`config.mk`:
```
export PLATFORM = asap7
export DESIGN_NAME = fht_io_sequencer
export DESIGN_NICKNAME = d
export VERILOG_FILES = /design/src/rtl/fht_io_pkg.sv /design/src/rtl/fht_io_outbuf.sv /design/src/rtl/fht_io_sequencer.sv
export SDC_FILE = /design/constraint.sdc
export NUM_CORES = 1
export LEC_CHECK = 0
export BUFFER_PORTS_ARGS = -buffer_cell BUFx2_ASAP7_75t_R
export CAP_MARGIN = 20
export CORE_UTILIZATION = 59
export CORNER = WC
export DETAILED_ROUTE_END_ITERATION = 8
export GPL_TIMING_DRIVEN = 0
export PLACE_DENSITY = 0.95
export SETUP_SLACK_MARGIN = 30.0
export SLEW_MARGIN = 15
export SYNTH_ARGS = -nofsm -noshare
export SYNTH_HDL_FRONTEND = slang
export SYNTH_SLANG_ARGS = --single-unit
```
`constraint.sdc`:
```
# times in ps, capacitances in fF
create_clock -name iCLK -period 3350 [get_ports iCLK]
set_input_delay 837.5 -clock iCLK [delete_from_list [all_inputs] [get_ports iCLK]]
set_output_delay 837.5 -clock iCLK [all_outputs]
set_load 1 [all_outputs]
```
`src/rtl/fht_io_pkg.sv`:
```
// Shared definitions for the FHT host-side I/O sequencer: FSM encoding and
// frame-size helper.
package fht_io_pkg;

   typedef enum logic [2:0] {
      S_IDLE     = 3'd0,
      S_LOAD     = 3'd1,
      S_START    = 3'd2,
      S_WAIT     = 3'd3,
      S_RD_ISSUE = 3'd4,
      S_RD_CAP   = 3'd5,
      S_EMIT     = 3'd6
   } fht_io_state_e;

   localparam int unsigned NUM_BANKS = 4;
   localparam int unsigned A_BIT_DEF = 8;

   // Points per frame: one word per bank per address.
   function automatic int unsigned fht_points(input int unsigned a_bit);
      return NUM_BANKS << a_bit;
   endfunction

endpackage

```
`src/rtl/fht_io_outbuf.sv`:
```
// Four-word capture buffer that serialises one bank-address row of results
// onto a valid/ready stream, flagging the final word of the frame.
module fht_io_outbuf
   import fht_io_pkg::*;
#(
   parameter int D_BIT = 17
) (
   input  logic                    i_clk,
   input  logic                    i_rst,
   input  logic                    i_capture,
   input  logic signed [D_BIT-1:0] i_data_0,
   input  logic signed [D_BIT-1:0] i_data_1,
   input  logic signed [D_BIT-1:0] i_data_2,
   input  logic signed [D_BIT-1:0] i_data_3,
   input  logic                    i_last_addr,
   input  logic                    i_m_ready,
   output logic signed [D_BIT-1:0] o_m_data,
   output logic                    o_m_valid,
   output logic                    o_m_last,
   output logic                    o_done
);

   logic signed [D_BIT-1:0] r_buf [NUM_BANKS];
   logic [1:0]              r_beat;
   logic                    r_valid;
   logic                    w_hs;

   assign w_hs      = r_valid && i_m_ready;
   assign o_m_valid = r_valid;
   assign o_m_data  = r_valid ? r_buf[r_beat] : '0;
   assign o_m_last  = r_valid && i_last_addr && (r_beat == 2'd3);
   assign o_done    = w_hs && (r_beat == 2'd3);

   always_ff @(posedge i_clk or posedge i_rst) begin
      if (i_rst) begin
         for (int k = 0; k < NUM_BANKS; k++) r_buf[k] <= '0;
         r_beat  <= 2'd0;
         r_valid <= 1'b0;
      end else if (i_capture) begin
         r_buf[0] <= i_data_0;
         r_buf[1] <= i_data_1;
         r_buf[2] <= i_data_2;
         r_buf[3] <= i_data_3;
         r_beat   <= 2'd0;
         r_valid  <= 1'b1;
      end else if (w_hs) begin
         if (r_beat == 2'd3) begin
            r_beat  <= 2'd0;
            r_valid <= 1'b0;
         end else begin
            r_beat <= r_beat + 2'd1;
         end
      end
   end

endmodule

```
`src/rtl/fht_io_sequencer.sv`:
```
// Host-side frame sequencer: loads N samples interleaved across the four
// RAM(A) banks, starts the FHT core, then streams the N results back out.
//
// state      | meaning
// -----------+-----------------------------------------------------------
// S_IDLE     | waiting for the first sample of a frame
// S_LOAD     | accepting samples, writing bank n%4 at address n/4
// S_START    | one-cycle start strobe to the core
// S_WAIT     | waiting for a fresh 0->1 edge on the core ready level
// S_RD_ISSUE | read address driven, counting down the RAM read latency
// S_RD_CAP   | four bank words captured into the output buffer
// S_EMIT     | four words streamed out, then next address or back to idle
module fht_io_sequencer
   import fht_io_pkg::*;
#(
   parameter int D_BIT  = 17,
   parameter int A_BIT  = A_BIT_DEF,
   parameter int RD_LAT = 1
) (
   input  logic                    iCLK,
   input  logic                    iRESET,
   input  logic [D_BIT-2:0]        iS_DATA,
   input  logic                    iS_VALID,
   output logic                    oS_READY,
   output logic [3:0]              oFHT_WE,
   output logic [D_BIT-2:0]        oFHT_DATA,
   output logic [A_BIT-1:0]        oFHT_ADDR_WR,
   output logic [A_BIT-1:0]        oFHT_ADDR_RD,
   output logic                    oFHT_START,
   input  logic                    iFHT_RDY,
   input  logic signed [D_BIT-1:0] iFHT_DATA_0,
   input  logic signed [D_BIT-1:0] iFHT_DATA_1,
   input  logic signed [D_BIT-1:0] iFHT_DATA_2,
   input  logic signed [D_BIT-1:0] iFHT_DATA_3,
   output logic signed [D_BIT-1:0] oM_DATA,
   output logic                    oM_VALID,
   input  logic                    iM_READY,
   output logic                    oM_LAST,
   output logic                    oBUSY
);

   localparam int SMP_W = A_BIT + 2;
   localparam int LAT_W = (RD_LAT > 1) ? $clog2(RD_LAT) : 1;
   localparam logic [SMP_W-1:0] LAST_SMP = SMP_W'(fht_points(A_BIT) - 1);
   localparam logic [LAT_W-1:0] LAT_INIT = LAT_W'(RD_LAT - 1);

   fht_io_state_e    r_state;
   fht_io_state_e    w_next;
   logic [SMP_W-1:0] r_smp_cnt;
   logic [A_BIT-1:0] r_addr;
   logic [LAT_W-1:0] r_lat;
   logic             r_rdy_q;
   logic             r_armed;

   logic             w_load_st;
   logic             w_acc;
   logic             w_cap;
   logic             w_done;
   logic             w_last_addr;
   logic             w_rdy_rise;

   // Ready is gated by reset so nothing is accepted while reset is held.
   assign w_load_st    = (r_state == S_IDLE) || (r_state == S_LOAD);
   assign oS_READY     = w_load_st && !iRESET;
   assign w_acc        = iS_VALID && oS_READY;
   assign oFHT_WE      = w_acc ? (4'b0001 << r_smp_cnt[1:0]) : 4'b0000;
   assign oFHT_DATA    = w_acc ? iS_DATA : '0;
   assign oFHT_ADDR_WR = r_smp_cnt[SMP_W-1:2];
   assign oFHT_ADDR_RD = r_addr;
   assign oFHT_START   = (r_state == S_START);
   assign oBUSY        = (r_state != S_IDLE);
   assign w_last_addr  = (r_addr == '1);

   // A ready level still high from the previous transform must be seen low
   // (armed) before a rising edge counts as completion.
   assign w_rdy_rise   = r_armed && !r_rdy_q && iFHT_RDY;

   always_comb begin
      w_next = r_state;
      w_cap  = 1'b0;
      case (r_state)
         S_IDLE, S_LOAD: begin
            if (w_acc) w_next = (r_smp_cnt == LAST_SMP) ? S_START : S_LOAD;
         end
         S_START:    w_next = S_WAIT;
         S_WAIT:     if (w_rdy_rise) w_next = S_RD_ISSUE;
         S_RD_ISSUE: if (r_lat == '0) w_next = S_RD_CAP;
         S_RD_CAP: begin
            w_cap  = 1'b1;
            w_next = S_EMIT;
         end
         S_EMIT: begin
            if (w_done) w_next = w_last_addr ? S_IDLE : S_RD_ISSUE;
         end
         default:    w_next = S_IDLE;
      endcase
   end

   always_ff @(posedge iCLK or posedge iRESET) begin
      if (iRESET) begin
         r_state   <= S_IDLE;
         r_smp_cnt <= '0;
         r_addr    <= '0;
         r_lat     <= LAT_INIT;
         r_rdy_q   <= 1'b0;
         r_armed   <= 1'b0;
      end else begin
         r_state <= w_next;

         // Sample counter parks at N-1 until the frame is fully read out.
         if (w_acc && (r_smp_cnt != LAST_SMP)) r_smp_cnt <= r_smp_cnt + 1'b1;

         if ((r_state == S_EMIT) && w_done) begin
            if (w_last_addr) begin
               r_addr    <= '0;
               r_smp_cnt <= '0;
            end else begin
               r_addr <= r_addr + 1'b1;
            end
         end

         if (r_state == S_RD_ISSUE) begin
            if (r_lat != '0) r_lat <= r_lat - 1'b1;
         end else begin
            r_lat <= LAT_INIT;
         end

         if (r_state == S_START) begin
            r_rdy_q <= 1'b0;
            r_armed <= 1'b0;
         end else begin
            r_rdy_q <= iFHT_RDY;
            if ((r_state == S_WAIT) && !iFHT_RDY) r_armed <= 1'b1;
         end
      end
   end

   fht_io_outbuf #(
      .D_BIT(D_BIT)
   ) u_outbuf (
      .i_clk       (iCLK),
      .i_rst       (iRESET),
      .i_capture   (w_cap),
      .i_data_0    (iFHT_DATA_0),
      .i_data_1    (iFHT_DATA_1),
      .i_data_2    (iFHT_DATA_2),
      .i_data_3    (iFHT_DATA_3),
      .i_last_addr (w_last_addr),
      .i_m_ready   (iM_READY),
      .o_m_data    (oM_DATA),
      .o_m_valid   (oM_VALID),
      .o_m_last    (oM_LAST),
      .o_done      (w_done)
   );

endmodule

```
`asap7_excerpts/config.mk`:
```
# Some lines of asap7/config.mk
# The design's config.mk overrides what is set with ?=.
export DONT_USE_CELLS          = *x1p*_ASAP7* *xp*_ASAP7*
export DONT_USE_CELLS          += SDF* ICG*
export PLACE_DENSITY ?= 0.60
export MIN_ROUTING_LAYER       ?= M2
export MIN_CLK_ROUTING_LAYER   ?= M4
export MAX_ROUTING_LAYER       ?= M7
```
`asap7_excerpts/tech.lef`:
```
# Some lines of asap7/lef/asap7_tech_1x_201209.lef
LAYER M2
  TYPE ROUTING ;
  DIRECTION HORIZONTAL ;
  WIDTH 0.018 ;
  PITCH 0.045 0.036 ;
END M2
LAYER M3
  TYPE ROUTING ;
  DIRECTION VERTICAL ;
  PITCH 0.036 ;
  WIDTH 0.018 ;
END M3
LAYER M4
  TYPE ROUTING ;
  DIRECTION HORIZONTAL ;
  PITCH 0.048 ;
  WIDTH 0.024 ;
END M4
LAYER M5
  TYPE ROUTING ;
  DIRECTION VERTICAL ;
  PITCH 0.048 ;
  WIDTH 0.024 ;
END M5
LAYER M6
  TYPE ROUTING ;
  DIRECTION HORIZONTAL ;
  PITCH 0.064 ;
  WIDTH 0.032 ;
END M6
LAYER M7
  TYPE ROUTING ;
  DIRECTION VERTICAL ;
  PITCH 0.064 ;
  WIDTH 0.032 ;
  TYPE ROUTING ;
  DIRECTION VERTICAL ;
END M7
# Some lines of asap7/lef/asap7sc7p5t_28_R_1x_220121a.lef
SITE asap7sc7p5t
  CLASS CORE ;
  SIZE 0.054 BY 0.270 ;
END asap7sc7p5t
```
`asap7_excerpts/setRC.tcl`:
```
# Some lines of asap7/setRC.tcl
# Resistance in kohm and capacitance in fF, per um of wire. Final timing uses extracted values instead.
set_layer_rc -layer M2 -resistance 4.62311E-02 -capacitance 1.84542E-01
set_layer_rc -layer M3 -resistance 3.63251E-02 -capacitance 1.53955E-01
set_layer_rc -layer M4 -resistance 2.03083E-02 -capacitance 1.89434E-01
set_layer_rc -layer M5 -resistance 1.93005E-02 -capacitance 1.71593E-01
set_layer_rc -layer M6 -resistance 1.18619E-02 -capacitance 1.76146E-01
set_layer_rc -layer M7 -resistance 1.25311E-02 -capacitance 1.47030E-01
set_wire_rc -signal -resistance 3.23151E-02 -capacitance 1.73323E-01
set_wire_rc -clock -resistance 5.13971E-02 -capacitance 1.44549E-01
```
`asap7_excerpts/cells.lib`:
```
/* Excerpt of the cell library that the flow read, with its values unchanged. It holds, for a
   selection of cell families, the type with the most total area after synthesis (run 1). Some cells
   of the worst setup path after synthesis (run 1) are included. Some of that path's arcs have their
   delay table, in full. All files have the units and conditions of the first. Other cells,
   attributes and tables are omitted. */
/* asap7/lib/NLDM/asap7sc7p5t_INVBUF_RVT_SS_nldm_220122.lib.gz */
library (asap7sc7p5t_INVBUF_RVT_SS_nldm_211120) {
  delay_model : table_lookup;
  capacitive_load_unit (1,ff);
  leakage_power_unit : "1pW";
  time_unit : "1ps";
  voltage_unit : "1V";
  input_threshold_pct_fall : 50;
  input_threshold_pct_rise : 50;
  nom_temperature : 100;
  nom_voltage : 0.63;
  output_threshold_pct_fall : 50;
  output_threshold_pct_rise : 50;
  slew_lower_threshold_pct_fall : 10;
  slew_lower_threshold_pct_rise : 10;
  slew_upper_threshold_pct_fall : 90;
  slew_upper_threshold_pct_rise : 90;
  operating_conditions (PVT_0P63V_100C) {
    process : 1;
    temperature : 100;
    voltage : 0.63;
  }
  lu_table_template (delay_template_7x7_x1) {
    variable_1 : input_net_transition;
    variable_2 : total_output_net_capacitance;
  }
  cell (BUFx2_ASAP7_75t_R) {
    area : 0.0729;
    leakage_power () {
      value : 1885.9;
    }
    pin (Y) {
      direction : output;
      function : "A";
      timing () {
        related_pin : "A";
        timing_sense : positive_unate;
        timing_type : combinational;
        cell_rise (delay_template_7x7_x1) {
          index_1 ("5, 10, 20, 40, 80, 160, 320");
          index_2 ("1.44, 2.88, 5.76, 11.52, 23.04, 46.08, 92.16");
          values ( \
            "24.4071, 29.7048, 39.3654, 58.0474, 95.0163, 168.819, 316.285", \
            "26.3042, 31.6256, 41.1868, 59.9505, 96.839, 170.67, 318.201", \
            "29.897, 35.1704, 44.8399, 63.53, 100.531, 174.337, 321.807", \
            "36.702, 41.9959, 51.6744, 70.2806, 107.291, 181.112, 328.579", \
            "46.8935, 52.3365, 62.1418, 80.8792, 117.768, 191.583, 339.081", \
            "60.9308, 66.7068, 76.5867, 95.437, 132.318, 205.994, 353.48", \
            "79.8397, 86.3696, 96.8407, 115.442, 152.355, 226.391, 373.977" \
          );
        }
      }
    }
    pin (A) {
      direction : input;
      capacitance : 0.5065;
    }
  }
  cell (INVx1_ASAP7_75t_R) {
    area : 0.04374;
    leakage_power () {
      value : 707.158;
    }
    pin (Y) {
      direction : output;
      function : "!A";
      timing () {
        related_pin : "A";
        timing_sense : negative_unate;
        timing_type : combinational;
        cell_rise (delay_template_7x7_x1) {
          index_1 ("5, 10, 20, 40, 80, 160, 320");
          index_2 ("0.72, 1.44, 2.88, 5.76, 11.52, 23.04, 46.08");
          values ( \
            "9.93603, 14.6233, 23.8787, 42.3144, 79.1168, 152.711, 299.817", \
            "11.7055, 16.4251, 25.6911, 44.1006, 80.8881, 154.471, 301.598", \
            "15.21, 20.0288, 29.3156, 47.7034, 84.4857, 158.116, 305.027", \
            "20.1677, 26.8262, 36.9058, 55.3468, 92.0173, 165.379, 312.396", \
            "26.7299, 36.0015, 49.924, 70.5385, 107.323, 180.453, 327.172", \
            "35.0102, 47.861, 67.3146, 96.2208, 137.845, 211.234, 357.597", \
            "45.5214, 63.2034, 89.6068, 130.32, 188.379, 272.288, 419.513" \
          );
        }
      }
    }
    pin (A) {
      direction : input;
      capacitance : 0.578766;
    }
  }
}
/* asap7/lib/NLDM/asap7sc7p5t_OA_RVT_SS_nldm_211120.lib.gz */
library (asap7sc7p5t_OA_RVT_SS_nldm_211120) {
  cell (OA21x2_ASAP7_75t_R) {
    area : 0.10206;
    leakage_power () {
      value : 2495.68;
    }
    pin (Y) {
      direction : output;
      function : "(A1 * B) + (A2 * B)";
    }
    pin (A1) {
      direction : input;
      capacitance : 0.513005;
    }
    pin (A2) {
      direction : input;
      capacitance : 0.542924;
    }
    pin (B) {
      direction : input;
      capacitance : 0.531608;
    }
  }
}
/* asap7/lib/NLDM/asap7sc7p5t_SEQ_RVT_SS_nldm_220123.lib */
library (asap7sc7p5t_SEQ_RVT_SS_nldm_220123) {
  cell (DFFASRHQNx1_ASAP7_75t_R) {
    area : 0.37908;
    leakage_power () {
      value : 4004.39;
    }
    pin (QN) {
      direction : output;
      function : "IQN";
    }
    pin (CLK) {
      direction : input;
      capacitance : 0.433982;
    }
    pin (D) {
      direction : input;
      capacitance : 0.527811;
    }
    pin (RESETN) {
      direction : input;
      capacitance : 0.704025;
    }
    pin (SETN) {
      direction : input;
      capacitance : 1.02641;
    }
    ff (IQN,IQNN) {
      clear : "!SETN";
      clocked_on : "CLK";
      next_state : "!D";
      preset : "!RESETN";
    }
  }
}
/* asap7/lib/NLDM/asap7sc7p5t_SIMPLE_RVT_SS_nldm_211120.lib.gz */
library (asap7sc7p5t_SIMPLE_RVT_SS_nldm_211120) {
  lu_table_template (delay_template_7x7_x1) {
    variable_1 : input_net_transition;
    variable_2 : total_output_net_capacitance;
  }
  cell (AND3x1_ASAP7_75t_R) {
    area : 0.08748;
    pin (Y) {
      direction : output;
      function : "(A * B * C)";
      timing () {
        related_pin : "A";
        timing_sense : positive_unate;
        timing_type : combinational;
        cell_rise (delay_template_7x7_x1) {
          index_1 ("5, 10, 20, 40, 80, 160, 320");
          index_2 ("0.72, 1.44, 2.88, 5.76, 11.52, 23.04, 46.08");
          values ( \
            "32.363, 38.2503, 48.4639, 67.4339, 104.471, 178.087, 325.214", \
            "33.5846, 39.4372, 49.68, 68.6199, 105.639, 179.299, 326.463", \
            "36.3848, 42.2546, 52.4902, 71.4648, 108.483, 182.143, 329.266", \
            "42.2451, 48.0964, 58.3239, 77.2968, 114.34, 188.013, 335.146", \
            "51.2541, 57.2655, 67.7861, 86.8712, 123.962, 197.656, 344.785", \
            "64.2065, 70.3738, 81.1003, 100.238, 137.65, 211.459, 358.514", \
            "83.2078, 89.9313, 100.73, 120.083, 157.588, 231.931, 379.383" \
          );
        }
      }
    }
    pin (A) {
      direction : input;
      capacitance : 0.548668;
    }
    pin (B) {
      direction : input;
      capacitance : 0.511133;
    }
    pin (C) {
      direction : input;
      capacitance : 0.510343;
    }
  }
  cell (NAND2x1_ASAP7_75t_R) {
    area : 0.08748;
    leakage_power () {
      value : 1019.9;
    }
    pin (Y) {
      direction : output;
      function : "(!A) + (!B)";
    }
    pin (A) {
      direction : input;
      capacitance : 0.924899;
    }
    pin (B) {
      direction : input;
      capacitance : 0.924444;
    }
  }
}
```
---- Yosys cells after proc, flatten, opt, wreduce, memory -nomap -nowiden ----
Cells that the tools add are included.
word-level totals
  register bits after elaboration ......... 95
  word-level logic and storage cells ...... 85
  input bits .............................. 89
  output and inout bits ................... 58
operators by class
  magnitude comparators ................... 1
  multiplexer cells ....................... 29
  shift operators ......................... 1
  reduce and logical (&&, ||, !) cells .... 23
  $add $sub $neg .......................... 4
  equality and inequality tests ........... 14
  bitwise gates (word level) .............. 1
operator list
  cell                                              count
  two-way mux 17 bit                                3
  binary-select mux 17 bit (select 2 bit)           1
  two-way mux 10 bit                                3
  one-hot mux 3 bit (6 select lines)                1
  two-way mux 16 bit                                1
  two-way mux 3 bit                                 5
  logical AND 1 bit                                 11
  adder 10 x 1 -> 10 bit (second input constant)    1
  == test 10 bit (second input constant)            1
  != test 10 bit (second input constant)            1
  == test 3 bit (second input constant)             3
  two-way mux 1 bit                                 9
  adder 8 x 1 -> 8 bit (second input constant)      1
  == test 8 bit (second input constant)             1
  two-way mux 2 bit                                 4
  two-way mux 8 bit                                 1
  != test 2 bit (second input constant)             4
  == test 3 x 2 -> 1 bit (second input constant)    2
  nonzero test 2 bit                                3
  two-way mux 4 bit                                 1
  AND reduction 4 bit                               1
  left shift 1 x 2 -> 4 bit (first input constant)  1
  == test 3 x 1 -> 1 bit (second input constant)    1
  >= comparator 3 bit (second input constant)       1
  10 further kinds                                  12

---- Logic depth before layout (Yosys ltp) ----
Gate-level depths: netlist (run 1).
  word-level depth ........................ 8
  mapped depth ............................ 7
  depth with buffers taken out ............ 5

---- By module ----
From an unflattened synthesis (run 1), not the netlist that was laid out.
unflattened totals
  cell total of the unflattened synthesis .. 509
  area total of the unflattened synthesis .. 75.189 um^2
by module, submodules not included
  module            sequential area each (um^2)  cells an instance  instances  area each (um^2)
  fht_io_outbuf     26.915                       335                1          52.678
  fht_io_sequencer  8.719                        174                1          22.512

---- Worst setup path after synthesis (run 1) ----
Ideal clock, no wire load.
  kind .................................... input to output
  start point ............................. input port iRESET
  end point ............................... output port oFHT_DATA[10]
  arrival time ............................ 1597.9 ps
  buffers on the path ..................... 2
  stages .................................. 5
  data required time ...................... 2512.5 ps
  setup slack ............................. 914.6 ps
  cell sequence ........................... INVx1 > AND3x1 > BUFx2 > BUFx2 > AND2x2
between the ends
  cells in the longest elaborated chain, start to end .. 4
RTL lines
  element                           line                    source
  from (decl)                       fht_io_sequencer.sv:21  input logic iRESET,
  zero test 1 bit (no source line)  n/a
  logical AND 1 bit                 fht_io_sequencer.sv:64  assign oS_READY = w_load_st && !iRESET;
  logical AND 1 bit                 fht_io_sequencer.sv:65  assign w_acc = iS_VALID && oS_READY;
  two-way mux 16 bit                fht_io_sequencer.sv:67  assign oFHT_DATA = w_acc ? iS_DATA : '0;
  to (decl)                         fht_io_sequencer.sv:26  output logic [D_BIT-2:0] oFHT_DATA,
Every way passes these cells.

---- Worst setup path after layout (run 1) ----
  start point ............................. input port iRESET
  end point ............................... output port oFHT_DATA[12]
The elaborated chain is that of the path after synthesis.

---- Cells and area after synthesis (run 1), for the excerpt's cell types ----
cells by type
  cell                           count  area (um^2)
  DFFASRHQNx1                    94     35.634
  NAND2x1                        107    9.360
  OA21x2                         89     9.083
  BUFx2                          40     2.916
  INVx1                          64     2.799
  AND3x1                         9      0.787
  types not in the excerpt (19)  135    14.376
  total                          538    74.956

---- Cell delays on the worst setup path before layout (run 1) ----
Ideal clock, no wire load.
launch
  kind .................................... input to output
  input arrival ........................... 837.5 ps
arc by arc
  cell    pins    edge in and out  slew at the input (ps)  output load (fF)  cell delay (ps)  output arrival (ps)
  INVx1   A to Y  fall to rise     0.0                     67.17             432.7            1270.2
  AND3x1  A to Y  rise to rise     950.7                   3.54              182.8            1452.9
  BUFx2   A to Y  rise to rise     74.3                    4.98              58.0             1510.9
  BUFx2   A to Y  rise to rise     42.2                    4.90              49.4             1560.3
  AND2x2  B to Y  rise to rise     40.7                    1.00              37.6             1597.9
at the end point
  arrival time ............................ 1597.9 ps
  data required time ...................... 2512.5 ps
  setup slack ............................. 914.6 ps

==> reports/qor.txt, run 1 <==
Status - finished clean
Crit path capture - oFHT_DATA[12]
CP Launch Point - iRESET
Pleak - 912 nW
Initial Utilization - 60.3%
WHS Path Cells - 1
DR WL M3 - 809 µm
Slowest-stage cell, CP - AND3x1
Post-route DRC - 0
# hold bufs at CTS - 0
Register area share after synthesis - 47.5%
Synth Register Bits - 94
Tot GR Track Use - 11.6%
Maximum root-to-sink buffer count - 2
Max-cap viol count - 0
Diodes inserted - 0
Final GP Congestion - 0.569
Crit share post-route - 60.4%
Yosys cell types - 25
CP most frequent cell - BUFx2
Worst-margin pin slew - 118 ps
Fillers - 590
Reg-to-Reg Start - u_outbuf.r_beat[0]$_DFFE_PP0P_
Root Driver - BUFx4
Fraction of layout cells with a size suffix above 1 - 47.4%
Cell Rows - 41
Total gr overflow - 0
Die Span Y - 13.3 µm
Slew Limit Fails - 0
Drt wl/cell - 1.89 µm
Mapped Avg Cell Area - 0.139 µm²
Worst reg2reg path depth - 7
CTS clk-pin slew, worst paths - 42 ps
DRT Wirelength - 1650 µm
Reg2reg end - r_smp_cnt[5]$_DFF_PP0_
M4 WL - 231 µm
Hold WS - 84.5 ps
Relative slew slack - 63.0%
Critical Path RT - 2513 ps
CP Class - input port to output port
Ports - 147
Post-cts resize count - 0
DR vias/cell - 6.66
Synthesized cell area - 75.0 µm²
Layout Nets - 879
TritonCTS clock tree - built
Vias - 5,840
Postcts setup bufs - 0
DP HPWL - 1300 µm
Largest net degree at the start of global routing - 35
First-pass iteration count of the detailed router - 4
Startpoint Class - input port
PD cells - 1600 nW/µm²
RSZ-0062 raised after global routing - false
Total core area - 124 µm²
CP arrival - 1184 ps
Antenna viol nets, final - 0
YS warnings - 1
Worst path cell trace - BUFx2 > INVx4 > AND3x1 > BUFx2 > BUFx2 > AND2x2 > BUFx2
R2R Setup Slk - 2850 ps
Max incr delay on CP - 81 ps
CTS buffer count - 9
CP max FO - 31
Hold Crit Class - flop to flop
Buffers on Ports - 146
Htree depth - 3
Peak Freq - 495 MHz
Sum of routed wire segments on M2 - 520 µm
Skew final - 6.98 ps
CP Capture Type - output port
Vias in the first global route - 5,640
Final Critical Period - 2022 ps
Die X - 13.3 µm
Die area - 176 µm²
Starting DRT DRC Count - 144
Skew-Pair Late Insertion Delay - 96 ps
Maximum vdd ir drop - 1.19 mV
Synth area leaders - DFFASRHQNx1 48%, NAND2x1 12%, OA21x2 12%, OA211x2 6.1%, BUFx2 3.9%
Util after Layout - 76.2%
Fin. Hold Viols - 0
Area Growth Syn to Fin - 26.3%
First-pass GRT wire length - 2660 µm
Cells after Synth - 538
Top-area cell type share of the netlist area - 47.5%
Largest area contributor in the netlist - DFFASRHQNx1
Setup Viol. Count Final - 0
TNS Setup - 0 ps
CTS sink cnt - 94
==> routing by layer <==
layer	vias up	track usage, %	share of wire [%]
M6	0	0	0
M3	522	23.0	49
M1	2151	-	-
M7	-	0	0
M2	3063	24.9	31
M5	0	4.83	5.6
M4	104	4.56	14
==> flip-flops by register name, summed over array words and instances (netlist names) <==
register            count
u_outbuf.r_beat         2
r_state                 3
u_outbuf.r_buf         68
r_smp_cnt              10
r_armed                 1
u_outbuf.o_m_valid      1
r_rdy_q                 1
oFHT_ADDR_RD            8
==> metrics by stage <==
step,worst slack [ps],area (µm²),cells,total power [mW]
2_1_floorplan,915,79.0,631,0.119
3_5_place_dp,1324,92.7,861,0.135
5_1_grt,1309,94.7,877,0.157
6_report,1328,94.7,877,0.152
3_3_place_gp,729,92.1,859,0.133
4_1_cts,1323,94.7,877,0.152
==> synth_stat cells (all sizes together) <==
| library cell | count |
|---|---|
| AOI21 | 3 |
| AO221 | 2 |
| OR5 | 2 |
| INV | 64 |
| XNOR2 | 5 |
| OAI22 | 2 |
| NOR3 | 2 |
| AO22 | 1 |
| TIEHI | 1 |
| NAND2 | 108 |
| OAI21 | 10 |
| OR2 | 7 |
| AND3 | 9 |
| DFFASRHQN | 94 |
| NOR2 | 7 |
| AND2 | 24 |
| BUF | 47 |
| OR4 | 5 |
| AO21 | 2 |
| OA211 | 39 |
| OA21 | 89 |
| OR3 | 15 |
==> power by group <==
part / internal [mW] / switching, mW / leakage, nW
Clock: 0.00772 / 0.00873 / 34.5
Sequential: 0.0447 / 0.0105 / 243
Combinational: 0.0444 / 0.0348 / 635
==> worst max-delay path, delay by kind of cell <==
kind | cells | cell delay [ps]
buf+inv | 5 | 224
simple gates | 2 | 120
==> layout by cell type (no fill, tap or decap), drive strengths merged <==
cell type	Yosys	final
OR3	15	15
DFFASRHQN	94	94
AND2	24	24
BUF	47	208
OR2	7	7
OA211	39	39
NAND2	108	108
OAI21	10	10
XNOR2	5	5
NOR2	7	7
OAI22	2	2
NOR3	2	2
OR4	5	5
OA21	89	89
AO21	2	2
AND3	9	9
AOI21	3	3
INV	64	67
AO22	1	1
TIEHI	1	94
OR5	2	2
AO221	2	2
==> final cells by class <==
type | instances | area [µm²] | share of cell area, %
sequential | 94 | 35.6 | 37.6
multi-input combinational | 332 | 32.8 | 34.7
timing repair buffer | 148 | 11.3 | 11.9
tie | 94 | 4.11 | 4.34
buffer | 47 | 3.65 | 3.85
inverter | 64 | 2.84 | 3.00
tap | 82 | 2.39 | 2.53
clock buffer | 13 | 1.68 | 1.77
clock inverter | 3 | 0.277 | 0.293
==> worst min path at each step <==
stage | start | to | slack (ps)
2_1_floorplan | r_armed$_DFFE_PP0P_ | r_armed$_DFFE_PP0P_ | 81
3_3_place_gp | r_armed$_DFFE_PP0P_ | r_armed$_DFFE_PP0P_ | 83
4_1_cts | r_armed$_DFFE_PP0P_ | r_armed$_DFFE_PP0P_ | 84
5_1_grt | r_armed$_DFFE_PP0P_ | r_armed$_DFFE_PP0P_ | 88
3_5_place_dp | r_armed$_DFFE_PP0P_ | r_armed$_DFFE_PP0P_ | 85
6_report | r_armed$_DFFE_PP0P_ | r_armed$_DFFE_PP0P_ | 84
==> cell families (layout without fill, tap and decap cells) <==
family / count (synthesis) / count (layout) / synth area share [%]
AO/OA/AOI/OAI: 148 / 148 / 21.4
XOR/XNOR: 5 / 5 / 1.07
buffers and inverters: 111 / 275 / 8.60
flip-flops: 94 / 94 / 47.5
other: 1 / 94 / 0.0584
AND/OR/NAND/NOR: 179 / 179 / 21.3
(Power assumes the default switching activity.)
==> run 2, diff against run 1 <==
--- a/config.mk
+++ b/config.mk
@@ -7,11 +7,11 @@
 export LEC_CHECK = 0
 export BUFFER_PORTS_ARGS = -buffer_cell BUFx2_ASAP7_75t_R
 export CAP_MARGIN = 20
-export CORE_UTILIZATION = 59
+export CORE_UTILIZATION = 49
 export CORNER = WC
 export DETAILED_ROUTE_END_ITERATION = 8
 export GPL_TIMING_DRIVEN = 0
-export PLACE_DENSITY = 0.95
+export PLACE_DENSITY = 0.86
 export SETUP_SLACK_MARGIN = 30.0
 export SLEW_MARGIN = 15
 export SYNTH_ARGS = -nofsm -noshare
==> constraint.sdc (replaced) <==
# times in ps, capacitances in fF
create_clock -name iCLK -period 1670 [get_ports iCLK]
set_input_delay 417.5 -clock iCLK [delete_from_list [all_inputs] [get_ports iCLK]]
set_output_delay 417.5 -clock iCLK [all_outputs]
set_load 1 [all_outputs]
==> run 2 against run 1 <==
Critical path type unchanged. Utilization is 12 points lower. Die area rose by 17%. Combinational power is 99% higher. Sequential power up 100%. Non-clock buffer count up 1. Wire length is 1.6% higher. Final cell count grew 1.0%. Register-to-register slack worse by 1700 ps. Largest power group unchanged. Via count shrank 2.7%. Clock skew down 0.67 ps. Global-route usage shrank 1.6 points.
==> reports/qor.txt, run 2 (synthesis results as in run 1) <==
Antenna viol nets, final - 0 (unchanged)
Commonest non-fill, non-tap cell in the layout - BUFx2
Cell Rows - 45 (+9.8%)
Max-cap viol count - 0 (unchanged)
Max incr delay on CP - 68 ps (-13 ps)
CP arrival - 723 ps (-461 ps)
Slowest-stage cell, CP - AND3x1
Total core area - 150 µm² (+20%)
Slew Limit Fails - 0 (unchanged)
DP HPWL - 1330 µm (+2.2%)
PD cells - 3190 nW/µm² (+99%)
First-pass iteration count of the detailed router - 4 (unchanged)
Highest-count cells in the layout ignoring fill and taps - 186 x BUFx2, 107 x NAND2x1, 94 x DFFASRHQNx1, 94 x TIEHIx1, 89 x OA21x2
Startpoint Class - input port
Root Driver - BUFx4
Vias - 5,682 (-2.7%)
Final GP Congestion - 0.592 (+4.0%)
RSZ-0062 raised after global routing - false
Number of flip-flops in the largest register - 68 (unchanged)
Util after Layout - 63.8% (-12 points)
Skew final - 6.31 ps (-0.673 ps)
CP Buf/Inv Count - 5 (unchanged)
Sum of routed wire segments on M2 - 568 µm (+9.2%)
Critical Path RT - 1253 ps (-1260 ps)
TNS Setup - 0 ps (unchanged)
Relative slew slack - 64.6% (+1.6 points)
DR WL M3 - 806 µm (-0.37%)
Die area - 206 µm² (+17%)
Diodes inserted - 0 (unchanged)
Overall power - 0.305 mW (+100%)
Post-cts resize count - 0 (unchanged)
Layout Nets - 880 (+0.11%)
CTS sink cnt - 94 (unchanged)
Tot GR Track Use - 9.97% (-1.6 points)
CP Class - input port to output port
Area Growth Syn to Fin - 27.3%
First-pass GRT wire length - 2650 µm (-0.41%)
CP most frequent cell - BUFx2
Buffers on Ports - 146 (unchanged)
Htree depth - 3 (unchanged)
Setup Viol. Count Final - 0 (unchanged)
CP delay by family, top - buffers and inverters
Fin cells - 886 (+1.0%)
Finished Cell Area - 95.4 µm² (+0.74%)
Largest net degree at the start of global routing - 36 (+2.9%)
Crit share post-route - 68.3%
Die X - 14.4 µm (+8.3%)
Starting DRT DRC Count - 107 (-26%)
Final Critical Period - 1141 ps
Ports - 147 (unchanged)
Total gr overflow - 0 (unchanged)
Initial Utilization - 50.1% (-10 points)
Pleak - 922 nW (+1.1%)
TritonCTS clock tree - built
Skew-Pair Late Insertion Delay - 95 ps (about the same)
DR vias/cell - 6.41 (-3.7%)
CP Capture Type - output port
# hold bufs at CTS - 0 (unchanged)
Die Span Y - 14.4 µm (+8.3%)
Maximum vdd ir drop - 0.874 mV (-26%)
M4 WL - 228 µm (-1.3%)
Status - finished clean
Drt wl/cell - 1.90 µm (+0.60%)
Post-Place Cell Area - 93.3 µm² (+0.60%)
CTS buffer count - 9 (unchanged)
CTS clk-pin slew, worst paths - 38 ps (-4 ps)
Worst-margin pin slew - 113 ps (-5.01 ps)
Fin. Hold Viols - 0 (unchanged)
Vias in the first global route - 5,462 (-3.2%)
Largest register by flop count - u_outbuf.r_buf
Peak Freq - 877 MHz
DRT Wirelength - 1680 µm (+1.6%)
Maximum root-to-sink buffer count - 2 (unchanged)
Hold Crit Class - flop to flop
Worst path cell trace - BUFx2 > INVx4 > AND3x1 > BUFx2 > BUFx2 > AND2x2 > BUFx2
Post-route DRC - 0 (unchanged)
Fraction of layout cells with a size suffix above 1 - 47.5% (+0.066 points)
CP max FO - 10 (-68%)
Post-Place Cells - 870 (+1.0%)
Postcts setup bufs - 0 (unchanged)
==> run 2: cell count changes in the layout (fill, tap and decap cells not counted), sizes merged <==
cell	delta
BUF	+3
INV	-2
==> run 2: area by class of cell <==
type | count | area, µm²
timing repair buffer | 149 | 11.6
inverter | 64 | 2.84
fill | 755 | 54.2
sequential | 94 | 35.6
clock buffer | 15 | 2.03
multi-input combinational | 332 | 32.8
clock inverter | 1 | 0.0729
buffer | 47 | 3.65
tap | 90 | 2.62
tie | 94 | 4.11
==> run 2: power by group <==
group / switching [mW] / internal, mW
Sequential: 0.0209 / 0.0897
Clock: 0.0164 / 0.0180
Combinational: 0.0694 / 0.0891
==> run 2: path summary, 6_finish.rpt <==
check / startpoint / slack [ps] / end / cells after the start
hold / removal: r_armed$_DFFE_PP0P_ / 83 / r_armed$_DFFE_PP0P_ / 1
max in group asynchronous: iRESET / 1219 / u_outbuf.r_buf[56]$_DFFE_PP0P_ / 4
setup reg to reg: u_outbuf.r_beat[0]$_DFFE_PP0P_ / 1168 / oFHT_ADDR_RD[4]$_DFFE_PP0P_ / 6
setup / recovery: iRESET / 529 / oFHT_DATA[13] / 7
min in group asynchronous: iRESET / 328 / oFHT_ADDR_RD[6]$_DFFE_PP0P_ / 2
hold reg to reg: r_armed$_DFFE_PP0P_ / 83 / r_armed$_DFFE_PP0P_ / 1
==> run 2: metal layers <==
metal	vias up	share of wire (%)	GRT usage [%]
M3	451	48	19.6
M1	2153	-	-
M6	0	0	0
M2	2998	34	21.7
M4	80	14	4.04
M7	-	0	0
M5	0	4.6	3.69
==> run 2: stage by stage <==
step | worst slack [ps] | hold slack, ps
final | 529 | 83.1
after global routing | 519 | 88.7
after CTS | 530 | 83.4
after detailed placement | 531 | 84.1
after global placement | -115 | 83.1
after floorplan | 74.6 | 81.1
==> run 3, diff against run 2 <==
--- a/config.mk
+++ b/config.mk
@@ -7,11 +7,11 @@
 export LEC_CHECK = 0
 export BUFFER_PORTS_ARGS = -buffer_cell BUFx2_ASAP7_75t_R
 export CAP_MARGIN = 20
-export CORE_UTILIZATION = 49
+export CORE_UTILIZATION = 55
 export CORNER = WC
 export DETAILED_ROUTE_END_ITERATION = 8
 export GPL_TIMING_DRIVEN = 0
-export PLACE_DENSITY = 0.86
+export PLACE_DENSITY = 0.91
 export SETUP_SLACK_MARGIN = 30.0
 export SLEW_MARGIN = 15
 export SYNTH_ARGS = -nofsm -noshare
==> constraint.sdc (replaced) <==
# times in ps, capacitances in fF
create_clock -name iCLK -period 1130 [get_ports iCLK]
set_input_delay 282.5 -clock iCLK [delete_from_list [all_inputs] [get_ports iCLK]]
set_output_delay 282.5 -clock iCLK [all_outputs]
set_load 1 [all_outputs]
==> run 3 against run 2 <==
Critical path depth unchanged. Flip-flop and latch count is the same. Combinational power grew 48%. Die area shrank 9.4%. Critical path type unchanged.
==> reports/qor.txt, run 3 (synthesis results as in run 1) <==
Antenna viol nets, final - 0 (unchanged)
Skew final - 7.24 ps (+0.932 ps)
CP most frequent cell - BUFx2
Peak Freq - 1100 MHz
Post-route DRC - 0 (unchanged)
DRT Wirelength - 1660 µm (-1.1%)
Maximum vdd ir drop - 1.39 mV (+59%)
Startpoint Class - input port
TritonCTS clock tree - built
CTS buffer count - 9 (unchanged)
Post-cts resize count - 0 (unchanged)
Commonest non-fill, non-tap cell in the layout - BUFx2
Total core area - 132 µm² (-12%)
CP Capture Type - output port
Finished Cell Area - 94.5 µm² (-0.98%)
Layout Nets - 879 (-0.11%)
Area Growth Syn to Fin - 26.0%
Crit share post-route - 80.2%
Setup Viol. Count Final - 0 (unchanged)
Max incr delay on CP - 79 ps (+11 ps)
DR WL M3 - 796 µm (-1.2%)
Cell Rows - 42 (-6.7%)
Final GP Congestion - 0.564 (-4.6%)
M4 WL - 227 µm (-0.44%)
CP Class - input port to output port
First-pass iteration count of the detailed router - 4 (unchanged)
PD cells - 4680 nW/µm² (+47%)
Fraction of layout cells with a size suffix above 1 - 47.4% (-0.066 points)
Fin. Hold Viols - 0 (unchanged)
Overall power - 0.442 mW (+45%)
DP HPWL - 1310 µm (-0.96%)
Highest-count cells in the layout ignoring fill and taps - 186 x BUFx2, 107 x NAND2x1, 94 x DFFASRHQNx1, 94 x TIEHIx1, 89 x OA21x2
Die X - 13.7 µm (-4.8%)
Drt wl/cell - 1.89 µm (-0.28%)
RSZ-0062 raised after global routing - false
Post-Place Cells - 863 (-0.80%)
Vias - 5,820 (+2.4%)
Pleak - 905 nW (-1.8%)
Relative slew slack - 63.3% (-1.3 points)
Maximum root-to-sink buffer count - 2 (unchanged)
DR vias/cell - 6.62 (+3.2%)
Die area - 187 µm² (-9.4%)
Diodes inserted - 0 (unchanged)
Slew Limit Fails - 0 (unchanged)
Final Critical Period - 907 ps
Critical Path RT - 848 ps (-405 ps)
Sum of routed wire segments on M2 - 535 µm (-5.8%)
Tot GR Track Use - 11.1% (+1.1 points)
Worst-margin pin slew - 118 ps (+4.25 ps)
Fin cells - 879 (-0.79%)
Worst path cell trace - BUFx2 > INVx5 > AND3x1 > BUFx2 > BUFx2 > AND2x2 > BUFx2
Slowest-stage cell, CP - AND3x1
CTS clk-pin slew, worst paths - 41 ps (+4 ps)
CP arrival - 624 ps (-99 ps)
Buffers on Ports - 146 (unchanged)
Skew-Pair Late Insertion Delay - 97 ps (+2 ps)
Initial Utilization - 56.9% (+6.8 points)
Max-cap viol count - 0 (unchanged)
Post-Place Cell Area - 92.8 µm² (-0.52%)
Hold Crit Class - flop to flop
Number of flip-flops in the largest register - 68 (unchanged)
Status - finished clean
Postcts setup bufs - 0 (unchanged)
CP max FO - 31 (+21)
Root Driver - BUFx4
Total gr overflow - 0 (unchanged)
Largest register by flop count - u_outbuf.r_buf
Largest net degree at the start of global routing - 36 (unchanged)
Htree depth - 3 (unchanged)
CTS sink cnt - 94 (unchanged)
Starting DRT DRC Count - 164 (+53%)
Vias in the first global route - 5,554 (+1.7%)
# hold bufs at CTS - 0 (unchanged)
Die Span Y - 13.7 µm (-4.8%)
First-pass GRT wire length - 2610 µm (-1.2%)
Hold WS - 84.1 ps (+1.02 ps)
Util after Layout - 71.7% (+8.0 points)
Ports - 147 (unchanged)
run 3: stage by stage:
step	setup TNS, ps	worst slack, ps
2_1_floorplan	0	79.7
3_3_place_gp	-531	-51.3
3_5_place_dp	0	224
4_1_cts	0	223
5_1_grt	0	208
6_report	0	223
run 3: worst paths after layout:
path / from / slack [ps] / cells after the start / endpoint
max: iRESET / 223 / 7 / oFHT_DATA[13]
min: r_armed$_DFFE_PP0P_ / 84 / 1 / r_armed$_DFFE_PP0P_
max reg2reg: u_outbuf.r_beat[0]$_DFFE_PP0P_ / 632 / 6 / oFHT_ADDR_RD[4]$_DFFE_PP0P_
min reg2reg: r_armed$_DFFE_PP0P_ / 84 / 1 / r_armed$_DFFE_PP0P_
max in group asynchronous: iRESET / 776 / 4 / u_outbuf.r_buf[56]$_DFFE_PP0P_
min in group asynchronous: iRESET / 204 / 2 / r_rdy_q$_DFF_PP0_
run 3: worst max-delay path, delay by kind of cell:
| family | cells | cell delay [ps] |
|---|---|---|
| buf+inv | 5 | 219 |
| simple gates | 2 | 117 |
run 3: report_power, final:
part           internal (mW)  switching (mW)  leakage [nW]
Sequential             0.133          0.0308           243
Clock                 0.0160          0.0270          27.3
Combinational          0.132           0.104           635
run 3: per-layer routing:
metal | track usage, % | up-vias
M1 | - | 2151
M2 | 24.7 | 3075
M3 | 21.8 | 486
M4 | 3.79 | 106
M5 | 4.30 | 2
M6 | 0 | 0
M7 | 0 | -
run 3: final cells by class:
cell class,instances,area (µm²)
clock inverters,6,0.554
repair buffers,148,11.3
multi-input cells,332,32.8
tie cells,94,4.11
plain buffers,47,3.65
fillers,610,37.2
inverters,64,2.86
well taps,84,2.45
flip-flops and latches,94,35.6
clock buffers,10,1.09
